<file path="src/rtl/paddle_encoder_if.sv">
// Pin/status bundle between the encoder front-end and the pong renderer.
// slave = paddle_encoder side, master = pin/centre source and position consumer.
interface paddle_encoder_if;
  logic       enc1a;
  logic       enc1b;
  logic       enc2a;
  logic       enc2b;
  logic       center;
  logic [5:0] p1y;
  logic [5:0] p2y;
  logic       p1_move;
  logic       p2_move;
  logic       err;

  modport master (
    output enc1a, enc1b, enc2a, enc2b, center,
    input  p1y, p2y, p1_move, p2_move, err
  );

  modport slave (
    input  enc1a, enc1b, enc2a, enc2b, center,
    output p1y, p2y, p1_move, p2_move, err
  );
endinterface

</file>
<file path="src/rtl/paddle_encoder.sv">
// Two quadrature encoders -> clamped paddle rows; `PADDLE_ACCEL_EN` enables 2-row steps.
// Latency: SYNC_STAGES + DEB_CYCLES + 1 edges from a stable pin change to p*y/p*_move.
// No backpressure: free-running, at most one move per channel per cycle.
module paddle_encoder #(
  parameter int unsigned Y_MIN        = 5,
  parameter int unsigned Y_MAX        = 58,
  parameter int unsigned Y_INIT       = 30,
  parameter int unsigned SYNC_STAGES  = 2,
  parameter int unsigned DEB_CYCLES   = 16,
  parameter int unsigned ACCEL_WINDOW = 64
) (
  input logic             clk,
  input logic             rst_n,
  paddle_encoder_if.slave bus
);
  localparam int unsigned DW     = $clog2(DEB_CYCLES + 1);
  localparam logic [6:0]  Y_MIN7 = 7'(Y_MIN);
  localparam logic [6:0]  Y_MAX7 = 7'(Y_MAX);

  if (SYNC_STAGES < 2 || DEB_CYCLES < 1 || ACCEL_WINDOW < 1 ||
      Y_MIN > Y_MAX || Y_MAX > 63 || Y_INIT < Y_MIN || Y_INIT > Y_MAX) begin : g_bad_params
    $error("paddle_encoder: illegal parameter set");
  end

  // Quadrature phase as a position on the 4-state ring: 00,01,11,10 -> 0,1,2,3.
  function automatic logic [1:0] gpos(input logic [1:0] ab);
    return {ab[1], ab[1] ^ ab[0]};
  endfunction

  logic [3:0]      w_pin;
  logic [3:0]      w_filt;
  logic [1:0][5:0] w_y;
  logic [1:0]      w_move;
  logic [1:0]      w_illegal;
  logic            r_err;

  assign w_pin = {bus.enc2b, bus.enc2a, bus.enc1b, bus.enc1a};

  for (genvar p = 0; p < 4; p++) begin : g_pin
    logic [SYNC_STAGES-1:0] r_sync;
    logic [DW-1:0]          r_deb_cnt;
    logic                   r_filt;
    logic                   w_synced;

    assign w_synced  = r_sync[SYNC_STAGES-1];
    assign w_filt[p] = r_filt;

    always_ff @(posedge clk or negedge rst_n) begin
      if (!rst_n) begin
        r_sync    <= '0;
        r_deb_cnt <= '0;
        r_filt    <= 1'b0;
      end else begin
        r_sync <= {r_sync[SYNC_STAGES-2:0], w_pin[p]};
        if (w_synced == r_filt) begin
          r_deb_cnt <= '0;
        end else if (r_deb_cnt == DW'(DEB_CYCLES - 1)) begin
          r_filt    <= w_synced;
          r_deb_cnt <= '0;
        end else begin
          r_deb_cnt <= r_deb_cnt + 1'b1;
        end
      end
    end
  end

  for (genvar c = 0; c < 2; c++) begin : g_ch
    logic [1:0] w_cur;
    logic [1:0] r_prev;
    logic [1:0] w_delta;
    logic       w_up;
    logic       w_dn;
    logic [6:0] w_step;
    logic [6:0] w_y7;
    logic [6:0] w_next;
    logic [5:0] r_y;
    logic       r_move;

    assign w_cur        = {w_filt[2*c], w_filt[2*c+1]};
    assign w_delta      = gpos(w_cur) - gpos(r_prev);
    assign w_up         = (w_delta == 2'd1);
    assign w_dn         = (w_delta == 2'd3);
    assign w_illegal[c] = (w_delta == 2'd2);
    assign w_y7         = {1'b0, r_y};
    assign w_y[c]       = r_y;
    assign w_move[c]    = r_move;

`ifdef PADDLE_ACCEL_EN
    localparam int unsigned GAP_W = $clog2(ACCEL_WINDOW + 1);
    localparam logic [GAP_W-1:0] GAP_SAT = GAP_W'(ACCEL_WINDOW);
    logic [GAP_W-1:0] r_gap;
    logic             r_last_up;

    // Only consulted when w_up or w_dn is set, so equality means same direction.
    assign w_step = (r_gap < GAP_SAT && r_last_up == w_up) ? 7'd2 : 7'd1;

    always_ff @(posedge clk or negedge rst_n) begin
      if (!rst_n) begin
        r_gap     <= GAP_SAT;
        r_last_up <= 1'b0;
      end else if (bus.center) begin
        r_gap <= GAP_SAT;
      end else if (w_up || w_dn) begin
        r_gap     <= '0;
        r_last_up <= w_up;
      end else if (r_gap != GAP_SAT) begin
        r_gap <= r_gap + 1'b1;
      end
    end
`else
    assign w_step = 7'd1;
`endif

    always_comb begin
      w_next = w_y7;
      if (w_up) begin
        w_next = (w_y7 < Y_MIN7 + w_step) ? Y_MIN7 : w_y7 - w_step;
      end else if (w_dn) begin
        w_next = (w_y7 + w_step > Y_MAX7) ? Y_MAX7 : w_y7 + w_step;
      end
    end

    always_ff @(posedge clk or negedge rst_n) begin
      if (!rst_n) begin
        r_prev <= 2'b00;
        r_y    <= 6'(Y_INIT);
        r_move <= 1'b0;
      end else begin
        r_prev <= w_cur;
        if (bus.center) begin
          r_y    <= 6'(Y_INIT);
          r_move <= 1'b0;
        end else begin
          r_y    <= w_next[5:0];
          r_move <= (w_next != w_y7);
        end
      end
    end
  end

  // Illegal transitions latch the flag even on a centre cycle.
  always_ff @(posedge clk or negedge rst_n) begin
    if (!rst_n) begin
      r_err <= 1'b0;
    end else if (|w_illegal) begin
      r_err <= 1'b1;
    end
  end

  assign bus.p1y     = w_y[0];
  assign bus.p2y     = w_y[1];
  assign bus.p1_move = w_move[0];
  assign bus.p2_move = w_move[1];
  assign bus.err     = r_err;
endmodule

</file>
<file path="src/flat_wrapper.sv">
// flat-port wrapper written by rule: the top's interface ports become plain ports
module paddle_encoder_flat 
#(
  parameter int unsigned Y_MIN        = 5,
  parameter int unsigned Y_MAX        = 58,
  parameter int unsigned Y_INIT       = 30,
  parameter int unsigned SYNC_STAGES  = 2,
  parameter int unsigned DEB_CYCLES   = 16,
  parameter int unsigned ACCEL_WINDOW = 64
)
  (clk, rst_n, bus_enc1a, bus_enc1b, bus_enc2a, bus_enc2b, bus_center, bus_p1y, bus_p2y, bus_p1_move, bus_p2_move, bus_err);
  paddle_encoder_if bus_i ();
  input logic clk;
  input logic rst_n;
  input wire logic [$bits(bus_i.enc1a)-1:0] bus_enc1a;
  input wire logic [$bits(bus_i.enc1b)-1:0] bus_enc1b;
  input wire logic [$bits(bus_i.enc2a)-1:0] bus_enc2a;
  input wire logic [$bits(bus_i.enc2b)-1:0] bus_enc2b;
  input wire logic [$bits(bus_i.center)-1:0] bus_center;
  output wire logic [$bits(bus_i.p1y)-1:0] bus_p1y;
  output wire logic [$bits(bus_i.p2y)-1:0] bus_p2y;
  output wire logic [$bits(bus_i.p1_move)-1:0] bus_p1_move;
  output wire logic [$bits(bus_i.p2_move)-1:0] bus_p2_move;
  output wire logic [$bits(bus_i.err)-1:0] bus_err;
  assign bus_i.enc1a = bus_enc1a;
  assign bus_i.enc1b = bus_enc1b;
  assign bus_i.enc2a = bus_enc2a;
  assign bus_i.enc2b = bus_enc2b;
  assign bus_i.center = bus_center;
  assign bus_p1y = bus_i.p1y;
  assign bus_p2y = bus_i.p2y;
  assign bus_p1_move = bus_i.p1_move;
  assign bus_p2_move = bus_i.p2_move;
  assign bus_err = bus_i.err;
  paddle_encoder #(.Y_MIN(Y_MIN), .Y_MAX(Y_MAX), .Y_INIT(Y_INIT), .SYNC_STAGES(SYNC_STAGES), .DEB_CYCLES(DEB_CYCLES), .ACCEL_WINDOW(ACCEL_WINDOW)) u_core (.clk(clk), .rst_n(rst_n), .bus(bus_i));
endmodule
</file>
<file path="config.mk">
export PLATFORM = asap7
export DESIGN_NAME = paddle_encoder_flat
export DESIGN_NICKNAME = d
export VERILOG_FILES = /design/src/rtl/paddle_encoder_if.sv /design/src/rtl/paddle_encoder.sv /design/src/flat_wrapper.sv
export SDC_FILE = /design/constraint.sdc
export NUM_CORES = 1
export LEC_CHECK = 0
export ABC_AREA = 1
export BUFFER_PORTS_ARGS = -buffer_cell BUFx2_ASAP7_75t_R
export CORE_AREA = 1.5 1.5 11.9 12.1
export CORNER = BC
export CTS_CLUSTER_DIAMETER = 8
export DETAILED_ROUTE_END_ITERATION = 6
export DIE_AREA = 0 0 13.4 13.6
export GPL_ROUTABILITY_DRIVEN = 1
export MAX_ROUTING_LAYER = M5
export PLACE_DENSITY_LB_ADDON = 0.12
export SYNTH_ARGS = -nofsm -noshare
export SYNTH_HDL_FRONTEND = slang
export SYNTH_SLANG_ARGS = --single-unit
</file>
<file path="constraint.sdc">
# times in ps, capacitances in fF
create_clock -name clk -period 250 [get_ports clk]
set_input_delay 50 -clock clk [delete_from_list [all_inputs] [get_ports clk]]
set_output_delay 50 -clock clk [all_outputs]
set_load 2 [all_outputs]
</file>
Yosys cells after proc, flatten, opt, wreduce, memory -nomap -nowiden
Cells that the tools add are included. W data, S select, Z words.

Logic and storage cells: 82. Input bits: 7. Output and inout port bits: 15. Register bits: 51.

$add $sub $neg: 10. $lt $le $gt $ge: 4. Bitwise gates (word level): 8. Eq/ne operators: 16. Muxes and demuxes: 20. Reductions and logical operators: 5.

Operator list (count): $mux W7 (8); $mux W5 (8); $add A5 B1 Y5 const B (4); $eq A5 B4 Y1 const B (4); $add A6 B1 Y7 const B (2); $gt A7 B6 Y1 const B (2); $ne A7 B6 Y1 (2); $sub A6 B1 Y7 const B (2); $lt A6 B3 Y1 const B (2); $mux W6 (2); $eq A2 B2 Y1 const B (4); $reduce_and A2 Y1 (4); $eq A1 B1 Y1 (4); $eq A2 B1 Y1 const B (2); $not A1 Y1 (4); $sub A2 B2 Y2 (2); $xor A1 B1 Y1 (4); $mux W1 (2); $reduce_or A2 Y1 (1).

Depth between registers and ports, before layout
Gate-level depths: netlist of the first run.

Depth after elaboration: 7. Gate-level depth with buffers: 11. Depth with buffers taken out: 10.

Worst setup path before layout of the first run
OpenSTA, ideal clock, no wires.

Path type: register to register. From: register u_core.g_pin[2].r_filt. To: register u_core.g_ch[1].r_move (netlist: u_core.bus.p2_move). Slack: 46.3 ps. Arrival: 188.4 ps. Library setup time: 15.3 ps. Buffers on the path: 0. Period minus slack after synthesis: 203.7 ps. Stages on the path, launching flop included: 10. Required time: 234.7 ps. Path through: DFFASRHQNx1 XNOR2x1 XOR2x2 INVx5 NAND2x2 NOR2x1 NAND2x1 NAND2x1 XOR2x2 AOI21x1.

Word-level cells in the longest chain between the ends: 7. Elaborated cells between the ends (all ways): 8. Classes of those cells: add/sub (1); eq/ne (3); mux (3); bitwise (1).

RTL lines: start: declaration (RTL line paddle_encoder.sv:42) `logic r_filt;`; start signal: assignment (RTL line paddle_encoder.sv:58) `r_filt <= w_synced;`; $xor A1 B1 Y1 (RTL line paddle_encoder.sv:27) `return {ab[1], ab[1] ^ ab[0]};`; $sub A2 B2 Y2 (*) (RTL line paddle_encoder.sv:80) `assign w_delta = gpos(w_cur) - gpos(r_prev);`; $eq A2 B2 Y1 (RTL line paddle_encoder.sv:82) `assign w_dn = (w_delta == 2'd3);`; $mux W7 (RTL line paddle_encoder.sv:118) `end else if (w_dn) begin`; $mux W7 (*) (RTL line paddle_encoder.sv:116) `if (w_up) begin`; $ne A7 B6 Y1 (*) (RTL line paddle_encoder.sv:135) `r_move <= (w_next != w_y7);`; $mux W1 (*) (RTL line paddle_encoder.sv:130) `if (bus.center) begin`; end signal: assignment (RTL line paddle_encoder.sv:135); end: declaration (RTL line paddle_encoder.sv:77) `logic r_move;`.

Mark *: on every way between the ends. The rest lies on a longest branch, timed or not. A chain may end at the register's enable or synchronous reset.

Worst setup path after layout of the first run
Same ends and word-level chain as after synthesis.

==> results of run 1 <==
==> stage by stage <==
stage	hold WS [ps]	instance area [um^2]	std cells
after floorplan	24.2	44.4	344
after global placement	30.9	47.9	440
after CTS	0.0776	48.5	448
after global routing	9.16	48.8	452
after detailed placement	31.1	47.9	440
final	14.0	48.8	452
==> metal layers <==
metal / track usage [%] / up-vias
M1: - / 1037
M5: 1.32 / 0
M2: 10.8 / 1449
M4: 1.44 / 14
M3: 9.60 / 68
M7: - / -
M6: - / 0
==> layout make-up <==
class	instances	area share (%)
clock inverter	3	0.478
tie	51	4.58
tap	76	4.55
multi-input combinational	183	40.4
timing repair buffer	29	4.46
clock buffer	5	0.748
sequential	51	39.7
inverter	54	5.17
==> cell families after synthesis <==
family	after synthesis	synth area share, %
xor gates and xnor gates	25	9.57
AOI/OAI and AO/OA	56	14.6
other	1	0.104
DFF	51	45.8
buffers and inverters	59	7.40
and+or+nand+nor	102	22.5
==> critical path, stage by stage (launching register included) <==
cell and delay, ps:
DFFASRHQNx1_ASAP7_75t_R 59, XNOR2x1_ASAP7_75t_R 24, XOR2x2_ASAP7_75t_R 41, INVx5_ASAP7_75t_R 10, NAND2x2_ASAP7_75t_R 13, NOR2x1_ASAP7_75t_R 9
NAND2x1_ASAP7_75t_R 9, NAND2x1_ASAP7_75t_R 9, XOR2x2_ASAP7_75t_R 21, AOI21x1_ASAP7_75t_R 9
==> registers in the layout (all words and copies together) (netlist names) <==
name and flops:
u_core.g_pin.r_deb_cnt 20, u_core.bus.p1y 6, u_core.g_ch.r_prev 4, u_core.bus.p2y 6
u_core.bus.p1_move 1, u_core.bus.p2_move 1, u_core.g_pin.r_sync 8, u_core.bus.err 1
u_core.g_pin.r_filt 4
==> placed cells by master, fill, tap and decap left out, types with 2 or more instances in the layout <==
cell / synthesis / layout
DFFASRHQNx1_ASAP7_75t_R: 51 / 51
TIEHIx1_ASAP7_75t_R: 1 / 51
INVx1_ASAP7_75t_R: 46 / 46
NAND2x1_ASAP7_75t_R: 33 / 33
BUFx2_ASAP7_75t_R: 1 / 30
AND3x1_ASAP7_75t_R: 22 / 22
AO21x1_ASAP7_75t_R: 21 / 21
XOR2x2_ASAP7_75t_R: 20 / 20
NOR2x1_ASAP7_75t_R: 17 / 17
AND2x2_ASAP7_75t_R: 13 / 13
OA21x2_ASAP7_75t_R: 9 / 9
AOI21x1_ASAP7_75t_R: 9 / 9
INVx2_ASAP7_75t_R: 7 / 7
OAI21x1_ASAP7_75t_R: 7 / 7
AO221x1_ASAP7_75t_R: 5 / 5
BUFx3_ASAP7_75t_R: 1 / 4
OR4x1_ASAP7_75t_R: 3 / 3
XNOR2x2_ASAP7_75t_R: 3 / 3
NAND2x2_ASAP7_75t_R: 3 / 3
OR2x4_ASAP7_75t_R: 2 / 2
AOI211x1_ASAP7_75t_R: 2 / 2
OR2x2_ASAP7_75t_R: 2 / 2
NOR2x2_ASAP7_75t_R: 2 / 2
INVx3_ASAP7_75t_R: 0 / 2
==> power groups by stage <==
stage	Combinational (mW)	Sequential [mW]	Clock, mW
6_report	0.0472	0.220	0.139
2_1_floorplan	0.0332	0.226	0
4_1_cts	0.0462	0.220	0.146
3_5_place_dp	0.0461	0.227	0
3_3_place_gp	0.0458	0.226	0
5_1_grt	0.0510	0.221	0.154
==> worst paths after layout <==
kind | startpoint | end | slack [ps] | depth (start not counted)
worst max-delay path | u_core.g_pin[2].r_filt | u_core.bus.p2_move | 32 | 9
worst min-delay path | bus_enc1b | u_core.g_pin[1].r_sync[0] | 14 | 2
worst max register to register | u_core.g_pin[2].r_filt | u_core.bus.p2_move | 32 | 9
worst min register to register | u_core.g_pin[3].r_sync[0] | u_core.g_pin[3].r_sync[1] | 32 | 1
max in group asynchronous | rst_n | u_core.g_pin[2].r_sync[0] | 170 | 2
min in group asynchronous | rst_n | u_core.bus.p1_move | 16 | 1
==> metrics.txt, run 1 <==
fraction of power consumed by the clock network=34.2%; number of setup buffers added after CTS=0; clock transition at the registers of the reported paths=35 ps; top achievable clock speed=4.58 GHz; sequential share of power=54.2%; MaxCap Viol Count=0; cell accounting for the most synthesized area=DFFASRHQNx1_ASAP7_75t_R; CTS root buf=BUFx2_ASAP7_75t_R; Yosys warnings=1; Post-CTS Hold Fix Bufs=0; final core utilization=45.8%; Die Area=182 um^2; largest net degree at the start of global routing=27; Leakage Power=26.1 nW; Max-slew headroom=70.6%; Die Wd=13.4 um; post-synth cell types=35; Gate Count Post-Synth=294; Multi-input gate area=19.7 um^2; M3 layer wire length in the routed design=328 um; data required time of the worst path=280 ps; via count of the routed design=2,568; sequential standard cell area=19.3 um^2; most frequently used cell type in the post-synthesis netlist=DFFASRHQNx1_ASAP7_75t_R; Detail Route Antenna Nets=0; clock insertion delay at the later pin of the skew report=43 ps; CTS H-Tree Depth=2; die outline height=13.6 um; Internal Pwr Total=0.267 mW; Worst Path Arrival=249 ps; antenna cells=0; total wire length=656 um; effective utilization at floorplan=39.7%; detailed-routing iteration count for the pre-antenna-repair pass=3; number of buffers on the longest clock path=2; detailed-routing wirelength on M2=279 um; overall power of the completed layout=0.406 mW; total DRC errors in the routed layout=0; CTS resizes=0; max-slew violation count=0; critical path fanouts, max=9; CTS tree=done; number of top-level pins=22; flip-flop and latch count after synthesis=51; status=finished, final reports clean; sequential share of the synthesized area=45.8%; final-layout fill cell count=587; post-detailed-route wirelength per cell=1.45 um; total global-route track usage=6.19%; Hold Path Class=input port to register; total congestion overflow after global routing=0; Setup TNS Final=0 ps; uppermost layer routed=M5; number of placement rows=38; Worst Max-Slew Pin Slew=94.2 ps; GPL Wtd Cong=0.544; final count of negative-setup-slack endpoints=0; wire length of the first global-routing pass=1130 um; peak supply drop=0.00334 V; count of final hold-check violations=0; via count of the first global-routing pass=2,491; number of vias per cell after detailed routing=5.68; share of cells above drive strength 1=27.1%; detailed-placement wirelength estimate=495 um; Detailed Route Iter0 Violations=61; Setup Skew=4.66 ps; pre-CTS worst setup slack=36.2 ps; power share of the combinational group=11.6%; M4 WL post-DR=33 um; Core ar.=106 um^2; net switching power figure=0.139 mW; count of clock tree sinks=51; post-synth design cell area=42.2 um^2; RSZ-0062 raised after global routing=false; Setup CP Type=register to register; sw frac=34.3%; most instantiated cells after synthesis=DFFASRHQNx1_ASAP7_75t_R, INVx1_ASAP7_75t_R, NAND2x1_ASAP7_75t_R, AND3x1_ASAP7_75t_R, AO21x1_ASAP7_75t_R; final worst setup slack=31.5 ps; clock period minus worst slack=218 ps; layout net count=382; Area Overhead vs Synth=15.6%; kind of start point of the critical path=register; post-synthesis average cell area=0.143 um^2; number of buffers created by CTS=5; category of the worst setup path capture point=register; Cell Pwr Density=8320 nW/um^2; share of the clock period used by the worst path after layout=87.4%; leading post-synthesis cells by cell area=DFFASRHQNx1_ASAP7_75t_R, XOR2x2_ASAP7_75t_R, NAND2x1_ASAP7_75t_R; number of port buffers=21; flip-flop cell with the highest count after synthesis=DFFASRHQNx1_ASAP7_75t_R; proportion of synthesized flip-flops having asynchronous set or reset=100%; share of the synthesized area in the top cell type=45.8%
Power figures use the tool's default switching activity.
==> inputs of run 2 (changes only) <==
--- a/config.mk
+++ b/config.mk
@@ -15,6 +15,7 @@
 export GPL_ROUTABILITY_DRIVEN = 1
 export MAX_ROUTING_LAYER = M5
 export PLACE_DENSITY_LB_ADDON = 0.12
+export REMOVE_ABC_BUFFERS = 1
 export SYNTH_ARGS = -nofsm -noshare
 export SYNTH_HDL_FRONTEND = slang
 export SYNTH_SLANG_ARGS = --single-unit
==> run 2 against run 1 <==
Compared with the run above:
- worst setup slack gained 4.8 ps
- combinational power shrank 4%
- clock-buffer cell count grew 1
- first-iteration DRC count shrank 11%
- cell count shrank 1.5%
- largest cell class unchanged
- via count shrank 2.0%
- clock skew shrank 0.38 ps
==> metrics.txt, run 2 (synthesis gave the netlist of run 1 again) <==
number of buffers on the longest clock path=2 (unchanged); count of final hold-check violations=0 (unchanged); total DRC errors in the routed layout=0 (unchanged); die outline height=13.6 um (unchanged); final-layout fill cell count=604 (was 587); data required time of the worst path=281 ps (was 280 ps); Setup Skew=4.27 ps (was 4.66 ps); layout net count=377 (was 382); CTS resizes=0 (unchanged); Setup TNS Final=0 ps (unchanged); sw frac=32.3% (was 34.3%); Die Wd=13.4 um (unchanged); peak supply drop=0.00257 V (was 0.00334 V); clock insertion delay at the later pin of the skew report=41 ps (was 43 ps); total global-route track usage=5.81% (was 6.19%); Max-slew headroom=64.6% (was 70.6%); overall power of the completed layout=0.387 mW (was 0.406 mW); total instance count after detailed placement=439 (was 440); Detailed Route Iter0 Violations=54 (was 61); via count of the routed design=2,516 (was 2,568); top library cells by usage in the layout, fill and taps aside=DFFASRHQNx1_ASAP7_75t_R, TIEHIx1_ASAP7_75t_R, INVx1_ASAP7_75t_R (unchanged); detailed-placement wirelength estimate=479 um (was 495 um); number of port buffers=21 (unchanged); RSZ-0062 raised after global routing=false (unchanged); clock transition at the registers of the reported paths=31 ps (was 35 ps); largest net degree at the start of global routing=29 (was 27); status=finished, final reports clean (unchanged); final count of negative-setup-slack endpoints=0 (unchanged); Largest register FFs=20 (unchanged); pre-CTS worst setup slack=37.4 ps (was 36.2 ps); share of the clock period used by the worst path after layout=85.5% (was 87.4%); Area Overhead vs Synth=14.3% (was 15.6%); cell-by-cell listing of the critical path=XNOR2x1, XOR2x2, INVx5, NAND2x2, NOR2x1, NAND2x1, NAND2x1, XOR2x2, AOI21x1 (unchanged); kind of start point of the critical path=register (unchanged); number of setup buffers added after CTS=0 (unchanged); Largest Register=u_core.g_pin.r_deb_cnt (unchanged); registers with the highest flip-flop counts=u_core.g_pin.r_deb_cnt: 20 flops, u_core.g_pin.r_sync: 8 flops (unchanged); final worst setup slack=36.3 ps (was 31.5 ps); GPL Wtd Cong=0.497 (was 0.544); CTS H-Tree Depth=2 (unchanged); Detail Route Antenna Nets=0 (unchanged); Leakage Power=25.7 nW (was 26.1 nW); Hold Path Class=input port to register (unchanged); effective utilization at floorplan=39.7% (unchanged); Post-CTS Hold Fix Bufs=0 (unchanged); Die Area=182 um^2 (unchanged); MaxCap Viol Count=0 (unchanged); CTS root buf=BUFx2_ASAP7_75t_R (unchanged); sequential share of power=56.8% (was 54.2%); sequential standard cell area=19.3 um^2 (unchanged); detailed-routing iteration count for the pre-antenna-repair pass=3 (unchanged); Internal Pwr Total=0.262 mW (was 0.267 mW); Setup CP Type=register to register (unchanged); post-detailed-route wirelength per cell=1.44 um (was 1.45 um); antenna cells=0 (unchanged); Multi-input gate area=19.7 um^2 (unchanged); category of the worst setup path capture point=register (unchanged); clock period minus worst slack=214 ps (was 218 ps); CTS tree=done (unchanged); max-slew violation count=0 (unchanged); total wire length=639 um (was 656 um); fraction of power consumed by the clock network=31.5% (was 34.2%); power share of the combinational group=11.7% (was 11.6%); number of buffers created by CTS=5 (unchanged); Layout Cells excl Fill=445 (was 452); share of cells above drive strength 1=25.7% (was 27.1%); number of placement rows=38 (unchanged); number of vias per cell after detailed routing=5.65 (was 5.68); via count of the first global-routing pass=2,332 (was 2,491); Cell Pwr Density=8030 nW/um^2 (was 8320 nW/um^2); wire length of the first global-routing pass=1060 um (was 1130 um); total congestion overflow after global routing=0 (unchanged); Core ar.=106 um^2 (unchanged); Worst Path Arrival=245 ps (was 249 ps); net switching power figure=0.125 mW (was 0.139 mW); critical path fanouts, max=9 (unchanged); count of clock tree sinks=51 (unchanged); Worst Max-Slew Pin Slew=113 ps (was 94.2 ps); top achievable clock speed=4.68 GHz (was 4.58 GHz); Critical Path Slowest Stage Cell=DFFASRHQNx1_ASAP7_75t_R (unchanged); number of top-level pins=22 (unchanged); Largest stage delay, worst path=58 ps (was 59 ps)
run 2: through the flow:
step	hold slack [ps]	utilization (%)	area [um^2]
final	4.62	45.3	48.2
after global routing	0.260	45.3	48.2
after CTS	2.26	45.3	48.2
after detailed placement	31.1	44.9	47.8
after global placement	31.1	44.9	47.8
after floorplan	24.2	-	43.8
run 2: final timing paths:
kind                                           start                   endpoint  slack [ps]  depth (start not counted)
setup / recovery              u_core.g_pin[2].r_filt         u_core.bus.p2_move          36                          9
hold / removal                             bus_enc2b  u_core.g_pin[3].r_sync[0]           5                          1
setup reg to reg              u_core.g_pin[2].r_filt         u_core.bus.p2_move          36                          9
hold reg to reg            u_core.g_pin[0].r_sync[0]  u_core.g_pin[0].r_sync[1]          32                          1
max in group asynchronous                      rst_n  u_core.g_pin[0].r_sync[0]         160                          2
min in group asynchronous                      rst_n         u_core.bus.p2_move          22                          1
run 2: metal layers:
metal	global-route usage (%)	wire length, um	vias to the layer above
M5	1.25	13	0
M2	10.4	281	1410
M6	-	0	0
M3	8.78	311	70
M7	-	0	-
M4	1.28	33	11
M1	-	-	1025
run 2: area by class of cell:
cell class              count  share of cell area (%)
repair buffers             24                    3.72
well taps                  76                    4.60
flip-flops and latches     51                    40.1
tie cells                  51                    4.63
inverters                  54                    5.23
multi-input cells         183                    40.8
clock buffers               6                   0.907
run 2: power groups by stage:
stage / clock network, mW / registers (mW) / logic [mW]
3_5_place_dp: 0 / 0.227 / 0.0455
2_1_floorplan: 0 / 0.226 / 0.0314
4_1_cts: 0.130 / 0.220 / 0.0456
6_report: 0.122 / 0.220 / 0.0453
5_1_grt: 0.136 / 0.221 / 0.0485
3_3_place_gp: 0 / 0.226 / 0.0453
run 2: worst max-delay path: cells and delay by family, from the launching register on:
kind                   cells  cell delay [ps]
AND/OR/NAND/NOR            4               40
flip-flops                 1               58
buffers and inverters      1               10
XOR/XNOR                   3               86
AO/OA/AOI/OAI              1                8
==> inputs of run 3 (changes only) <==
--- a/config.mk
+++ b/config.mk
@@ -7,14 +7,13 @@
 export LEC_CHECK = 0
 export ABC_AREA = 1
 export BUFFER_PORTS_ARGS = -buffer_cell BUFx2_ASAP7_75t_R
-export CORE_AREA = 1.5 1.5 11.9 12.1
+export CORE_AREA = 1.5 1.5 13.5 13.7
 export CORNER = BC
 export CTS_CLUSTER_DIAMETER = 8
 export DETAILED_ROUTE_END_ITERATION = 6
-export DIE_AREA = 0 0 13.4 13.6
+export DIE_AREA = 0 0 15 15.2
 export GPL_ROUTABILITY_DRIVEN = 1
 export MAX_ROUTING_LAYER = M5
-export PLACE_DENSITY_LB_ADDON = 0.12
 export REMOVE_ABC_BUFFERS = 1
 export SYNTH_ARGS = -nofsm -noshare
 export SYNTH_HDL_FRONTEND = slang
==> run 3 against run 2 <==
Compared with the run above:
- design area increased by 2.1%
- global-route usage is 0.87 points lower
- worst hold slack better by 4.7 ps
- sequential share of layout area decreased by 0.84 points
- die area up 25%
- sequential power about the same
- total power grew 12%
- clock-buffer cell count unchanged
- largest cell class unchanged
- highest routed layer unchanged
==> metrics.txt, run 3 (synthesis gave the netlist of run 1 again) <==
kind of start point of the critical path=register (unchanged); instance count on the critical path=9 (unchanged); Detailed Route Iter0 Violations=41 (was 54); top library cells by usage in the layout, fill and taps aside=DFFASRHQNx1_ASAP7_75t_R, TIEHIx1_ASAP7_75t_R, INVx1_ASAP7_75t_R (unchanged); number of port buffers=21 (unchanged); number of vias per cell after detailed routing=5.58 (was 5.65); Max-slew headroom=80.8% (was 64.6%); detailed-routing iteration count for the pre-antenna-repair pass=2 (was 3); CTS H-Tree Depth=2 (unchanged); number of buffers created by CTS=5 (unchanged); registers with the highest flip-flop counts=u_core.g_pin.r_deb_cnt: 20 flops, u_core.g_pin.r_sync: 8 flops (unchanged); Worst Max-Slew Pin Slew=61.5 ps (was 113 ps); Die Area=228 um^2 (was 182 um^2); Setup Skew=2.51 ps (was 4.27 ps); M3 Resource Use GR=7.55% (was 8.78%); number of top-level pins=22 (unchanged); MaxCap Viol Count=0 (unchanged); Worst setup startpoint=u_core.g_pin[2].r_filt (unchanged); GRT Max-Usage Layer=M2 (unchanged); Detail Route Antenna Nets=0 (unchanged); pre-CTS worst setup slack=37.3 ps (was 37.4 ps); count of final hold-check violations=0 (unchanged); CTS tree=done (unchanged); Leakage Power=26.2 nW (was 25.7 nW); Core ar.=142 um^2 (was 106 um^2); total DRC errors in the routed layout=0 (unchanged); Hold Path Class=input port to asynchronous set/reset pin (was input port to register); total global-route track usage=4.93% (was 5.81%); Largest Register=u_core.g_pin.r_deb_cnt (unchanged); Area Overhead vs Synth=16.8% (was 14.3%); total wire length=670 um (was 639 um); critical path fanouts, max=9 (unchanged); number of buffers on the longest clock path=2 (unchanged); FF-to-FF Start=u_core.g_pin[2].r_filt (unchanged); Cell Pwr Density=8770 nW/um^2 (was 8030 nW/um^2); category of the worst setup path capture point=register (unchanged); number of placement rows=44 (was 38); clock transition at the registers of the reported paths=22 ps (was 31 ps); Largest stage delay, worst path=56 ps (was 58 ps); GR Layer Usage M4=1.59% (was 1.28%); peak supply drop=0.00301 V (was 0.00257 V); largest net degree at the start of global routing=28 (was 29); Die Wd=15 um (was 13.4 um); top achievable clock speed=4.67 GHz (was 4.68 GHz); Worst Path Arrival=246 ps (was 245 ps); final count of negative-setup-slack endpoints=0 (unchanged); die outline height=15.2 um (was 13.6 um); clock insertion delay at the later pin of the skew report=44 ps (was 41 ps); endpoint of the most critical register-to-register path=u_core.bus.p2_move (unchanged); share of the clock period used by the worst path after layout=85.7% (was 85.5%); data required time of the worst path=282 ps (was 281 ps); detailed-placement wirelength estimate=507 um (was 479 um); antenna cells=0 (unchanged); share of cells above drive strength 1=26.9% (was 25.7%); R2R Setup Slk=36 ps (about the same); fin area=49.3 um^2 (was 48.2 um^2); CTS root buf=BUFx4_ASAP7_75t_R (was BUFx2_ASAP7_75t_R); Setup TNS Final=0 ps (unchanged); layout net count=381 (was 377); placed inst area=48.2 um^2 (was 47.8 um^2); number of setup buffers added after CTS=0 (unchanged); critical path buffer and inverter count=2 (was 1); GPL Wtd Cong=0.526 (was 0.497); Setup CP Type=register to register (unchanged); Critical Path Slowest Stage Cell=DFFASRHQNx1_ASAP7_75t_R (unchanged); via count of the first global-routing pass=2,405 (was 2,332); global-route track usage on M2=8.54% (was 10.4%); Largest register FFs=20 (unchanged); clock period minus worst slack=214 ps (about the same); wire length of the first global-routing pass=1150 um (was 1060 um); total congestion overflow after global routing=0 (unchanged); RSZ-0062 raised after global routing=false (unchanged); Critical Path End=u_core.bus.p2_move (unchanged); length in cells of the worst reg-to-reg path=9 (unchanged); cell-by-cell listing of the critical path=XNOR2x1, XOR2x2, INVx5, NAND2x2, INVx1, AOI21x1, NAND2x1, XOR2x2, AOI21x1 (was XNOR2x1, XOR2x2, INVx5, NAND2x2, NOR2x1, NAND2x1, NAND2x1, XOR2x2, AOI21x1); via count of the routed design=2,583 (was 2,516); gate family responsible for the most delay along the worst path=XOR/XNOR gates (unchanged); effective utilization at floorplan=29.6% (was 39.7%); max-slew violation count=0 (unchanged); count of clock tree sinks=51 (unchanged); post-detailed-route wirelength per cell=1.45 um (was 1.44 um); final worst setup slack=35.8 ps (was 36.3 ps); status=finished, final reports clean (unchanged)
==> run 3: worst min-delay path by stage <==
stage	from	end	slack, ps	cells past startpoint
CTS	bus_enc1b	u_core.g_pin[1].r_sync[0]	1	1
global route	rst_n	u_core.g_pin[3].r_deb_cnt[4]	8	1
global placement	u_core.g_pin[3].r_sync[0]	u_core.g_pin[3].r_sync[1]	31	1
floorplan	rst_n	u_core.bus.p1y[1]	24	0
finish	rst_n	u_core.bus.p2y[5]	9	1
detailed placement	u_core.g_pin[1].r_sync[0]	u_core.g_pin[1].r_sync[1]	31	1
==> run 3: routing by layer <==
layer  wire length (um)  vias to the layer above
M2                  288                     1466
M7                    0                        -
M1                    -                     1035
M6                    0                        0
M4                   35                       15
M3                  337                       67
M5                    8                        0
==> run 3: layout make-up <==
| cell class | count | area [um^2] |
|---|---|---|
| fillers | 675 | 93.2 |
| multi-input cells | 183 | 19.7 |
| flip-flops and latches | 51 | 19.3 |
| well taps | 88 | 2.57 |
| inverters | 54 | 2.52 |
| tie cells | 51 | 2.23 |
| repair buffers | 28 | 2.14 |
| clock buffers | 6 | 0.583 |
| clock inverters | 2 | 0.190 |
==> run 3: timing repair <==
action / CTS / global route
hold buffers: 0 / 4
gates resized for setup: 0 / 0
hold endpoints to repair: 0 / 4
==> run 3: where the power goes <==
| part | switching (mW) | internal, mW | total, mW | leakage, nW |
|---|---|---|---|---|
| combinational | 0.0292 | 0.0184 | 0.0477 | 20.0 |
| sequential | 0.00702 | 0.213 | 0.220 | 5.58 |
| clock | 0.105 | 0.0595 | 0.164 | 0.571 |
| total | 0.141 | 0.291 | 0.432 | 26.2 |
==> run 3: through the flow <==
stage,total power [mW],std cells,hold WS (ps),utilization [%]
2_1_floorplan,0.257,339,24.2,-
3_3_place_gp,0.273,451,31.2,33.8
3_5_place_dp,0.273,451,31.2,33.8
4_1_cts,0.436,459,1.04,34.4
5_1_grt,0.450,463,7.89,34.6
6_report,0.432,463,9.29,34.6
